==> src/rtl/cpu_pkg.sv <==
// Shared definitions for the VeriRisc CPU controller: opcodes, phase
// encoding and the strobe bundle passed from the decoder to the top.
package cpu_pkg;

   localparam int unsigned OPC_WIDTH   = 3;
   localparam int unsigned PHASE_WIDTH = 3;

   // Opcodes as held in IR[7:5]
   localparam logic [OPC_WIDTH-1:0] HLT = 3'd0;
   localparam logic [OPC_WIDTH-1:0] SKZ = 3'd1;
   localparam logic [OPC_WIDTH-1:0] ADD = 3'd2;
   localparam logic [OPC_WIDTH-1:0] AND = 3'd3;
   localparam logic [OPC_WIDTH-1:0] XOR = 3'd4;
   localparam logic [OPC_WIDTH-1:0] LDA = 3'd5;
   localparam logic [OPC_WIDTH-1:0] STO = 3'd6;
   localparam logic [OPC_WIDTH-1:0] JMP = 3'd7;

   // Eight sequencing phases, one instruction per full lap
   typedef enum logic [PHASE_WIDTH-1:0] {
      INST_ADDR  = 3'd0,
      INST_FETCH = 3'd1,
      INST_LOAD  = 3'd2,
      IDLE       = 3'd3,
      OP_ADDR    = 3'd4,
      OP_FETCH   = 3'd5,
      ALU_OP     = 3'd6,
      STORE      = 3'd7
   } phase_t;

   // Control strobes produced for one phase
   typedef struct packed {
      logic sel;
      logic rd;
      logic ld_ir;
      logic ld_ac;
      logic inc_pc;
      logic ld_pc;
      logic wr;
      logic data_e;
      logic halt;
   } ctrl_strobes_t;

   // Opcodes that read memory into the accumulator
   function automatic logic is_aluop(input logic [OPC_WIDTH-1:0] opc);
      return (opc == ADD) || (opc == AND) || (opc == XOR) || (opc == LDA);
   endfunction

endpackage

==> src/rtl/ctrl_output_decode.sv <==
// Combinational strobe table: (phase, opcode, zero) -> control strobes.
// Phases 0-3 are the instruction fetch and do not look at the opcode.
module ctrl_output_decode
   import cpu_pkg::*;
(
   input  phase_t                 phase,
   input  logic [OPC_WIDTH-1:0]   opcode,
   input  logic                   zero,
   output ctrl_strobes_t          strobes
);

   logic aluop;

   assign aluop = is_aluop(opcode);

   // Strobe table per phase; every strobe defaults low
   always_comb begin
      strobes = '0;
      unique case (phase)
         INST_ADDR: begin
            strobes.sel = 1'b1;
         end
         INST_FETCH: begin
            strobes.sel = 1'b1;
            strobes.rd  = 1'b1;
         end
         INST_LOAD, IDLE: begin
            strobes.sel   = 1'b1;
            strobes.rd    = 1'b1;
            strobes.ld_ir = 1'b1;
         end
         OP_ADDR: begin
            strobes.inc_pc = 1'b1;
            strobes.halt   = (opcode == HLT);
         end
         OP_FETCH: begin
            strobes.rd = aluop;
         end
         ALU_OP: begin
            strobes.rd     = aluop;
            strobes.inc_pc = (opcode == SKZ) && zero;
            strobes.ld_pc  = (opcode == JMP);
            strobes.data_e = (opcode == STO);
         end
         STORE: begin
            strobes.rd     = aluop;
            strobes.ld_ac  = aluop;
            strobes.ld_pc  = (opcode == JMP);
            strobes.wr     = (opcode == STO);
            strobes.data_e = (opcode == STO);
         end
         default: begin
            strobes = '0;
         end
      endcase
   end

endmodule

==> src/rtl/cpu_controller.sv <==
// VeriRisc CPU sequencer: 8-phase counter plus strobe decode.
// Optional feature macro CTRL_HALT_LATCH_EN: HLT parks the sequencer in
// OP_ADDR until a resume pulse; otherwise halt is a one-cycle pulse.
module cpu_controller
   import cpu_pkg::*;
(
   input  logic                   clk,
   input  logic                   rst,
   input  logic [OPC_WIDTH-1:0]   opcode,
   input  logic                   zero,
`ifdef CTRL_HALT_LATCH_EN
   input  logic                   resume,
`endif
   output logic                   sel,
   output logic                   rd,
   output logic                   ld_ir,
   output logic                   ld_ac,
   output logic                   inc_pc,
   output logic                   ld_pc,
   output logic                   wr,
   output logic                   data_e,
   output logic                   halt,
   output logic [PHASE_WIDTH-1:0] phase
);

   phase_t        phase_q;
   ctrl_strobes_t dec_s;
   ctrl_strobes_t out_s;

   ctrl_output_decode u_decode (
      .phase   (phase_q),
      .opcode  (opcode),
      .zero    (zero),
      .strobes (dec_s)
   );

`ifdef CTRL_HALT_LATCH_EN
   logic halted_q;

   // Phase sequencer with sticky halt; entry cycle still issues inc_pc
   always_ff @(posedge clk or posedge rst) begin
      if (rst) begin
         phase_q  <= INST_ADDR;
         halted_q <= 1'b0;
      end else if (halted_q) begin
         if (resume) begin
            halted_q <= 1'b0;
            phase_q  <= OP_FETCH;
         end
      end else if ((phase_q == OP_ADDR) && (opcode == HLT)) begin
         halted_q <= 1'b1;
      end else begin
         phase_q <= phase_t'(phase_q + 3'd1);
      end
   end

   // While parked only halt is asserted
   always_comb begin
      out_s = dec_s;
      if (halted_q) begin
         out_s      = '0;
         out_s.halt = 1'b1;
      end
   end
`else
   // Free-running phase sequencer, wraps 7 -> 0
   always_ff @(posedge clk or posedge rst) begin
      if (rst) begin
         phase_q <= INST_ADDR;
      end else begin
         phase_q <= phase_t'(phase_q + 3'd1);
      end
   end

   assign out_s = dec_s;
`endif

   assign sel    = out_s.sel;
   assign rd     = out_s.rd;
   assign ld_ir  = out_s.ld_ir;
   assign ld_ac  = out_s.ld_ac;
   assign inc_pc = out_s.inc_pc;
   assign ld_pc  = out_s.ld_pc;
   assign wr     = out_s.wr;
   assign data_e = out_s.data_e;
   assign halt   = out_s.halt;
   assign phase  = phase_q;

endmodule

==> config.mk <==
export PLATFORM = ihp-sg13g2
export DESIGN_NAME = cpu_controller
export DESIGN_NICKNAME = d
export VERILOG_FILES = /design/src/rtl/cpu_pkg.sv /design/src/rtl/ctrl_output_decode.sv /design/src/rtl/cpu_controller.sv
export SDC_FILE = /design/constraint.sdc
export NUM_CORES = 1
export LEC_CHECK = 0
export BUFFER_PORTS_ARGS = -buffer_cell sg13g2_buf_4
export CAP_MARGIN = 20
export CELL_PAD_IN_SITES_DETAIL_PLACEMENT = 0
export CELL_PAD_IN_SITES_GLOBAL_PLACEMENT = 1
export CORE_AREA = 20 20 83 86
export CTS_BUF_LIST = sg13g2_buf_4
export DETAILED_ROUTE_END_ITERATION = 6
export DIE_AREA = 0 0 103 106
export PLACE_DENSITY_LB_ADDON = 0.1
export RECOVER_POWER = 50
export SLEW_MARGIN = 0
export SYNTH_ARGS = -nofsm -noshare
export SYNTH_HDL_FRONTEND = slang
export SYNTH_HIERARCHICAL = 1
export SYNTH_SLANG_ARGS = --single-unit
==> constraint.sdc <==
create_clock -name clk -period 0.8 [get_ports clk]
set_input_delay 0.16 -clock clk [delete_from_list [all_inputs] [get_ports clk]]
set_output_delay 0.16 -clock clk [all_outputs]
set_load 0.01 [all_outputs]
# Word level (Yosys, flattened, before mapping)
# Index checks and enable logic that the tools add are counted.
# totals
reg_bits	3
in_bits	6
output_inout_bits	12
word_cells	36
# classes
add_sub_neg	1
eq_ne	14
mux	9
reduce_logical	11
# ops
operator	n
3-bit equality test, second input constant	8
3-bit by 2-bit equality test with 1-bit output, second input constant	4
1-bit two-way mux	7
3-bit by 1-bit equality test with 1-bit output, second input constant	2
3-bit logical NOT	2
3-bit OR reduction	2
1-bit one-hot mux with 2 select lines	2
2-bit OR reduction	2
4-bit OR reduction	1
3-bit by 1-bit adder with 3-bit output, second input constant	1
1-bit logical OR	3
1-bit logical AND	1

# Logic depth before layout (Yosys ltp)
# Gate-level depths: netlist of the first run.
# logic_depth
ltp_word	5
depth_mapped	3
depth_no_buf	3

# By module
# The synthesis of the first run kept the hierarchy.
# by_module_without_submodules
module	instances	cells_each	area_per_inst_um2	seq_area_each_um2
cpu_controller	1	8	197.8	147.0
ctrl_output_decode	1	17	163.3	0.0

# Least setup slack after synthesis of the first run
# No wires, ideal clock.
# synth_timing
kind	reg-to-output
start	reg phase_q[1], in the netlist phase[1]
end	out wr
arrival_ps	649
slack_ps	-9
path_stages_with_launch	4
cell_sequence	dfrbpq_1 > nand3_1 > nor3_2 > and2_1
# synth_between
elab_chain_cells	2
# synth_lines
item	line_no	rtl
start: declaration	cpu_controller.sv:26	phase_t phase_q;
start signal: assignment	cpu_controller.sv:71	phase_q <= phase_t'(phase_q + 3'd1);
3-bit equality test	ctrl_output_decode.sv:19	unique case (phase)
1-bit two-way mux	ctrl_output_decode.sv:19	
end: declaration	cpu_controller.sv:20	output logic wr,
# Every way passes these cells.

# Worst setup path in the final report of the first run
# layout_timing
start	reg phase_q[1], in the netlist phase[1]
end	out ld_ir
# layout_between
elab_chain_cells	3
word_cells_on_any_way	4
# layout_lines
item	line_no	rtl
3-bit by 2-bit equality test with 1-bit output	ctrl_output_decode.sv:19	
2-bit OR reduction (*)	-	
1-bit two-way mux (*)	ctrl_output_decode.sv:19	
end: declaration	cpu_controller.sv:16	output logic ld_ir,
# Mark *: on every way between the ends. The rest lies on a longest branch, timed or not.

==> results of run 1 <==
[worst paths after layout]
check                                   startpoint            endpoint  slack [ns]  depth (start not counted)
worst max-delay path            phase[1]$_DFF_PP0_               ld_ir       -0.10                          5
worst max register to register  phase[1]$_DFF_PP0_  phase[2]$_DFF_PP0_        0.15                          5
max in group asynchronous                      rst  phase[2]$_DFF_PP0_        0.39                          2
min in group clk                phase[2]$_DFF_PP0_  phase[2]$_DFF_PP0_        0.41                          2
worst min-delay path                           rst  phase[0]$_DFF_PP0_        0.39                          2
worst min register to register  phase[2]$_DFF_PP0_  phase[2]$_DFF_PP0_        0.41                          2
[power breakdown]
group	internal, mW	switching [mW]
sequential	0.202	0
combinational	0.0136	0.0101
clock	0.140	0.0486
[cells in the final DEF (no fill, tap or decap)]
master,netlist,routed
buf_1,0,4
xnor2_1,1,1
nand2b_1,1,1
nand3_1,2,2
nor2b_2,0,1
a21oi_2,0,1
inv_1,4,4
inv_4,0,1
and2_1,1,1
nand2_2,1,1
dlygate4sd2_1,0,1
and4_1,2,2
nor2_2,0,3
xor2_1,2,2
dfrbpq_2,0,3
buf_2,0,1
buf_4,0,15
buf_8,0,6
buf_16,0,1
nor3_2,1,2
nor2_1,4,1
[per-stage QoR]
step	utilization (%)	power (mW)	area [um2]
global placement	17.1	0.224	646
floorplan	-	0.207	363
CTS	19.9	0.416	749
global route	22.8	0.434	862
finish	22.8	0.414	862
detailed placement	17.1	0.224	646
[kinds of logic (layout without fill, tap and decap cells)]
kind of cell	Yosys count	count (layout)
DFF	3	3
xor gates and xnor gates	3	3
buffers and inverters	4	33
AOI/OAI and AO/OA	1	1
and+or+nand+nor	14	14
[per-layer routing]
metal | track usage (%) | routed length, um
Metal2 | 4.14 | 620
Metal5 | 0 | 0
Metal3 | 2.90 | 637
Metal4 | 0 | 0
[what timing repair did]
item                       in CTS  in global routing
pin swaps                       1                  5
setup endpoints to repair       9                  9
setup buffers                   2                  1
resized for setup              10                 12
[final cells by class]
| cell class | count | area [um2] | area share [%] |
|---|---|---|---|
| Clock inverter | 1 | 5.44 | 0.632 |
| Sequential cell | 3 | 152 | 17.7 |
| Timing Repair Buffer | 25 | 414 | 48.0 |
| Inverter | 4 | 27.2 | 3.16 |
| Clock buffer | 3 | 43.5 | 5.05 |
| Multi-Input combinational cell | 18 | 220 | 25.5 |
==> impl_metrics.ini, run 1 <==
[run_status]
status = finished, violations left
violations = negative setup slack

[worst_setup_path]
critPathLaunchType = flip-flop
cp_common_cell = buf_8
critPathArrivalTime_ns = 0.74
cp_top_family = buffers and inverters
critical_path_class = flip-flop to output port
cp.required_ns = 0.64
cp_max_fo = 5
max_stage_delay_ns = 0.19
slowest_stage = dfrbpq_2
cp_cell_sequence = buf_8, buf_8, buf_16, nor2b_2, buf_8
crit_buf_inv = 4
endpoint_kind = output port

[finish]
layoutNonFillerInstCount = 54
largest_register_ffs = 3
nFillCells = 279
antennaDiodeCount = 0
drive_gt1_share_pct = 64.8
fin_nets = 61
syn_to_final_growth_pct = 139

[clocking]
clk_pin_slew_worst_paths_ns = 0.03
cts_tree = built
clockRootBuffer = buf_4
cts_sinks = 3
max-clock-path-buffers = 2
hold_buffers = 0
cts_buffers = 3
clk_latency_ns = 0.15
h-tree-depth = 1

[floorplanning]
fp-row-count = 16
die_area_mm2 = 0.0109
die_h_um = 106
core-area_mm2 = 0.00377
die-width_um = 103
io_pins = 18
tapCellCount = 0
start_util_pct = 9.57

[timing]
relSlewSlack_pct = 95.7
drv_slew = 0
fin_hold_ws_ns = 0.387
tns_ns = -0.638
setup_ws_ns = -0.104
drv_fanout = 0
worst_pin_slew_ns = 0.107
fin_crit_sh_pct = 113
final-setup-viol-count = 7
min_period_ns = 0.904
rsz0062_at_grt = yes
finalHoldViolCount = 0
fmax_ghz = 1.11
finClkSkew_ns = 0.000810

[synthesis]
ys_seq_elements = 3
syn_inst = 25
synth_comb_area_leader = simple AND/OR/NAND/NOR gates
synth-compound-area-share_pct = 2.51
yosys.area.top_type = dfrbpq_1
ys_types = 14
synth_xor_area_share_pct = 12.1
synth_area_leaders = dfrbpq_1 41%, and4_1 8.0%, nor2_1 8.0%
synthesis.nets = 31
netlist_area_um2 = 361
yosys.area_share.simple_pct = 38.7
yosys-mux-area-fraction_pct = 0
synth_top_area_share_pct = 40.7
seq_area_frac_synth_pct = 40.7
synthTopCellsByCount = 4 x inv_1, 4 x nor2_1, 3 x dfrbpq_1
yosys_warnings = 4
synth.avg_cell_area_um2 = 14.4
synth_flop_cell = dfrbpq_1

[route]
routedWlPerCell_um = 23.3
wirelength_mm = 1.26
first_iter_violations = 19
drc = 0
final_antenna_net_count = 0
dr.pass1.iters = 2
via_per_inst = 4.65
vias = 251

[global_routing]
first_global_vias = 291
grt_first_pass_wirelength_mm = 1.92
overflow = 0
grt_max_degree = 6
antenna_found_initial = 0
grtUsageTotal_pct = 1.71

[hold_path]
hold_class = input port to async pin

[flow_run]
max_cap_viol_count = 0

[place]
dp_hpwl_mm = 1.07
dp_cells = 47
globalplace.congestion = 0.503
place_ws_ns = -0.00712
portBuffers = 17

[power]
p_leak_nw = 188
vdd_drop_max_uv = 1840
power_density_mw_per_mm2 = 480
(Power assumes the default switching activity.)
==> inputs of run 2 (changes only) <==
--- a/config.mk
+++ b/config.mk
@@ -15,6 +15,8 @@
 export DIE_AREA = 0 0 103 106
 export PLACE_DENSITY_LB_ADDON = 0.1
 export RECOVER_POWER = 50
+export SKIP_CTS_REPAIR_TIMING = 1
+export SKIP_LAST_GASP = 1
 export SLEW_MARGIN = 0
 export SYNTH_ARGS = -nofsm -noshare
 export SYNTH_HDL_FRONTEND = slang
==> impl_metrics.ini, run 2 (same netlist as run 1, synthesis figures left out) <==
[clocking]
clk_pin_slew_worst_paths_ns = 0.03
clk_latency_ns = 0.15
cts_sinks = 3
cts_buffers = 3
clockRootBuffer = buf_4
cts_tree = built
max-clock-path-buffers = 2
h-tree-depth = 1

[global_routing]
grt_first_pass_wirelength_mm = 1.86
grt_max_degree = 6
antenna_found_initial = 0
first_global_vias = 279
overflow = 0
grtUsageTotal_pct = 1.69

[timing]
fin_crit_sh_pct = 114
finClkSkew_ns = 0.000688
rsz0062_at_grt = yes
setup_ws_ns = -0.109
relSlewSlack_pct = 95.8
finalHoldViolCount = 0
tns_ns = -0.479
min_period_ns = 0.909
drv_fanout = 0
drv_slew = 0
worst_pin_slew_ns = 0.106
fin_hold_ws_ns = 0.368
final-setup-viol-count = 7
fmax_ghz = 1.10

[worst_setup_path]
cp_cell_sequence = nand3_1, nor3_2, and2_1, buf_4
cp.required_ns = 0.64
endpoint_kind = output port
critPathLaunchType = flip-flop
crit_buf_inv = 1
critical_path_class = flip-flop to output port
reg2reg_depth = 3
critPathArrivalTime_ns = 0.75
r2r_slack_ns = 0.20
slowest_stage = dfrbpq_2
max_stage_delay_ns = 0.19
cp_top_family = simple AND/OR/NAND/NOR gates
cp_max_fo = 4
cp.depth = 4

[floorplanning]
core-area_mm2 = 0.00377
die_area_mm2 = 0.0109
die_h_um = 106
start_util_pct = 9.57
die-width_um = 103
io_pins = 18
tapCellCount = 0
fp-row-count = 16

[place]
portBuffers = 17
globalplace.congestion = 0.503
dp_hpwl_mm = 1.07

[route]
routedWlPerCell_um = 22.9
wirelength_mm = 1.19
final_antenna_net_count = 0
dr.pass1.iters = 2
via_per_inst = 4.60
first_iter_violations = 7
vias = 239
drc = 0

[power]
finalPower_mw = 0.413
p_leak_nw = 191
internal_power_mw = 0.355
netSwitchingFraction_pct = 14.1
power_density_mw_per_mm2 = 541
pwr-share-clk_pct = 45.5
vdd_drop_max_uv = 7530
comb_power_share_pct = 5.7
switching_power_mw = 0.0583
p_seq_share_pct = 48.8

[flow_run]
max_cap_viol_count = 0

[hold_path]
hold_class = flip-flop to flip-flop
hold_depth = 2

[run_status]
violations = negative setup slack
status = finished, violations left

[finish]
largest_register_ffs = 3
final_common_cell = buf_4
antennaDiodeCount = 0
mostFrequentLayoutCells = 19 x buf_4, 4 x inv_1, 4 x buf_1, 3 x dfrbpq_2
drive_gt1_share_pct = 59.6
fin_nets = 59
syn_to_final_growth_pct = 112
nFillCells = 287
## run 2: layout make-up
type / instances / area (um2) / share of cell area (%)
Inverter: 4 / 27.2 / 3.56
Sequential cell: 3 / 152 / 20.0
Timing Repair Buffer: 23 / 323 / 42.3
Clock buffer: 3 / 43.5 / 5.70
Clock inverter: 1 / 5.44 / 0.713
Multi-Input combinational cell: 18 / 212 / 27.8
## run 2: routing by layer
layer	wire length, um	GRT usage [%]	vias to the layer above	share of wire, %
Metal5	0	0	-	0
Metal1	-	-	136	-
Metal3	622	2.80	0	52
Metal4	0	0	0	0
Metal2	567	4.14	103	48
## run 2: worst paths after layout
kind                                    start            endpoint
min                        phase[1]$_DFF_PP0_  phase[1]$_DFF_PP0_
max in group asynchronous                 rst  phase[2]$_DFF_PP0_
min in group asynchronous                 rst  phase[0]$_DFF_PP0_
max reg2reg                phase[0]$_DFF_PP0_  phase[2]$_DFF_PP0_
max                        phase[1]$_DFF_PP0_                  wr
min reg2reg                phase[1]$_DFF_PP0_  phase[1]$_DFF_PP0_
## run 2: through the flow
stage,utilization (%),cells,setup WS (ns),instance area (um2)
3_3_place_gp,17.1,47,0.00238,646
5_1_grt,20.2,52,-0.167,764
3_5_place_dp,17.1,47,-0.00712,646
6_report,20.2,52,-0.109,764
2_1_floorplan,-,25,0.00201,363
4_1_cts,18.4,51,-0.131,695
## run 2: power groups by stage
stage                     combinational [mW]  clock (mW)  sequential, mW
after floorplan                      0.00622           0           0.200
after global placement                0.0233           0           0.200
after detailed placement              0.0234           0           0.200
after CTS                             0.0235       0.193           0.199
after global routing                  0.0258       0.207           0.201
final                                 0.0236       0.188           0.202
## run 2: worst register-to-register path, delay by kind of cell (launching register included)
family                    cells  stage delay (ns)
xor gates and xnor gates      1             0.09
buffers and inverters         1             0.13
and+or+nand+nor               1             0.06
DFF                           1             0.20
==> inputs of run 3 (changes only) <==
--- a/config.mk
+++ b/config.mk
@@ -5,7 +5,7 @@
 export SDC_FILE = /design/constraint.sdc
 export NUM_CORES = 1
 export LEC_CHECK = 0
-export BUFFER_PORTS_ARGS = -buffer_cell sg13g2_buf_4
+export BUFFER_PORTS_ARGS = -buffer_cell sg13g2_buf_2
 export CAP_MARGIN = 20
 export CELL_PAD_IN_SITES_DETAIL_PLACEMENT = 0
 export CELL_PAD_IN_SITES_GLOBAL_PLACEMENT = 1
==> impl_metrics.ini, run 3 (same netlist as run 1, synthesis figures left out) <==
[timing]
relSlewSlack_pct = 95.6
drv_slew = 0
worst_pin_slew_ns = 0.109
fin_crit_sh_pct = 112
drv_fanout = 0
final-setup-viol-count = 6
fmax_ghz = 1.12
min_period_ns = 0.897
setup_ws_ns = -0.0966
finClkSkew_ns = 0.00157
finalHoldViolCount = 0
rsz0062_at_grt = yes

[place]
globalplace.congestion = 0.501
portBuffers = 17
place_area_um2 = 548
dp_cells = 46

[finish]
drive_gt1_share_pct = 60.8
layoutNonFillerInstCount = 51
syn_to_final_growth_pct = 78.4
mostFrequentLayoutCells = 17 x buf_2, 4 x inv_1, 4 x buf_4, 3 x dfrbpq_2, 3 x buf_1
nFillCells = 294
finalInstanceArea_um2 = 644
final_common_cell = buf_2
fin_nets = 58
antennaDiodeCount = 0
largest_register_ffs = 3
regArea_um2 = 152
multi_input_area_um2 = 205

[clocking]
cts_buffers = 3
clockRootBuffer = buf_4
cts_sinks = 3
cts_tree = built
h-tree-depth = 1
max-clock-path-buffers = 2
clk_latency_ns = 0.15
clk_pin_slew_worst_paths_ns = 0.03

[run_status]
status = finished, violations left
violations = negative setup slack

[floorplanning]
die-width_um = 103
fp-row-count = 16
die_h_um = 106
io_pins = 18
core-area_mm2 = 0.00377
die_area_mm2 = 0.0109
start_util_pct = 9.57
tapCellCount = 0

[route]
wirelength_mm = 1.21
wl_metal3_um = 634
final_antenna_net_count = 0
metal4WireLength_um = 0
metal2_length_um = 575
first_iter_violations = 6
dr.pass1.iters = 2
routedWlPerCell_um = 23.7
drc = 0
vias = 234
via_per_inst = 4.59

[global_routing]
grt_first_pass_wirelength_mm = 1.87
grtUsageTotal_pct = 1.71
grt_max_degree = 7
overflow = 0
first_global_vias = 272
antenna_found_initial = 0

[worst_setup_path]
critPathLaunchType = flip-flop
cp_max_fo = 4
critPathArrivalTime_ns = 0.74
critical_path_class = flip-flop to output port
endpoint_kind = output port
cp.required_ns = 0.64

[power]
vdd_drop_max_uv = 3260
internal_power_mw = 0.350
comb_power_share_pct = 4.5
p_seq_share_pct = 49.0
p_leak_nw = 196
switching_power_mw = 0.0614
netSwitchingFraction_pct = 14.9
power_density_mw_per_mm2 = 639
pwr-share-clk_pct = 46.6
finalPower_mw = 0.412

[hold_path]
hold_class = input port to async pin

[flow_run]
max_cap_viol_count = 0
run 3: cell count changes in the layout (fill, tap and decap cells not counted), sizes merged:
cell,previous run,this run
dlygate4sd2,1,0
run 3: worst max-delay path: stages, from the launching register on:
cell and delay (ns):
dfrbpq_2 0.20, nand3_1 0.11, nor3_2 0.09, and2_1 0.10
buf_2 0.08
run 3: worst paths after layout:
| path | start | end | slack, ns | depth (start not counted) |
|---|---|---|---|---|
| max | phase[1]$_DFF_PP0_ | wr | -0.1 | 4 |
| min | rst | phase[1]$_DFF_PP0_ | 0.25 | 2 |
| max reg2reg | phase[0]$_DFF_PP0_ | phase[2]$_DFF_PP0_ | 0.21 | 3 |
| min reg2reg | phase[1]$_DFF_PP0_ | phase[1]$_DFF_PP0_ | 0.37 | 2 |
| max in group asynchronous | rst | phase[0]$_DFF_PP0_ | 0.53 | 2 |
| min in group clk | phase[1]$_DFF_PP0_ | phase[1]$_DFF_PP0_ | 0.37 | 2 |
run 3: area by class of cell:
cell class	instances	area share [%]
Inverter	4	3.66
Sequential cell	3	23.7
Clock inverter	1	0.845
Multi-Input combinational cell	18	31.8
Timing Repair Buffer	22	33.2
Clock buffer	3	6.76
run 3: power by group through the flow:
stage | clock, mW | combinational, mW | sequential [mW]
2_1_floorplan | 0 | 0.00622 | 0.200
3_3_place_gp | 0 | 0.0182 | 0.200
3_5_place_dp | 0 | 0.0181 | 0.200
4_1_cts | 0.195 | 0.0182 | 0.199
5_1_grt | 0.209 | 0.0205 | 0.201
6_report | 0.192 | 0.0184 | 0.202
run 3: per-stage QoR:
step	hold slack (ns)	TNS, ns	setup WS, ns	utilization [%]
3_3_place_gp	0.383	0	0.0130	14.5
3_5_place_dp	0.376	0	0.00882	14.5
4_1_cts	0.248	-0.593	-0.121	15.8
2_1_floorplan	0.301	0	0.00201	-
5_1_grt	0.259	-0.636	-0.148	17.1
6_report	0.247	-0.310	-0.0966	17.1
run 3: routing by layer:
metal   global-route usage [%]  part of all wire [%]
Metal2                    4.14                    48
Metal3                    2.90                    52
Metal4                       0                     0
Metal5                       0                     0
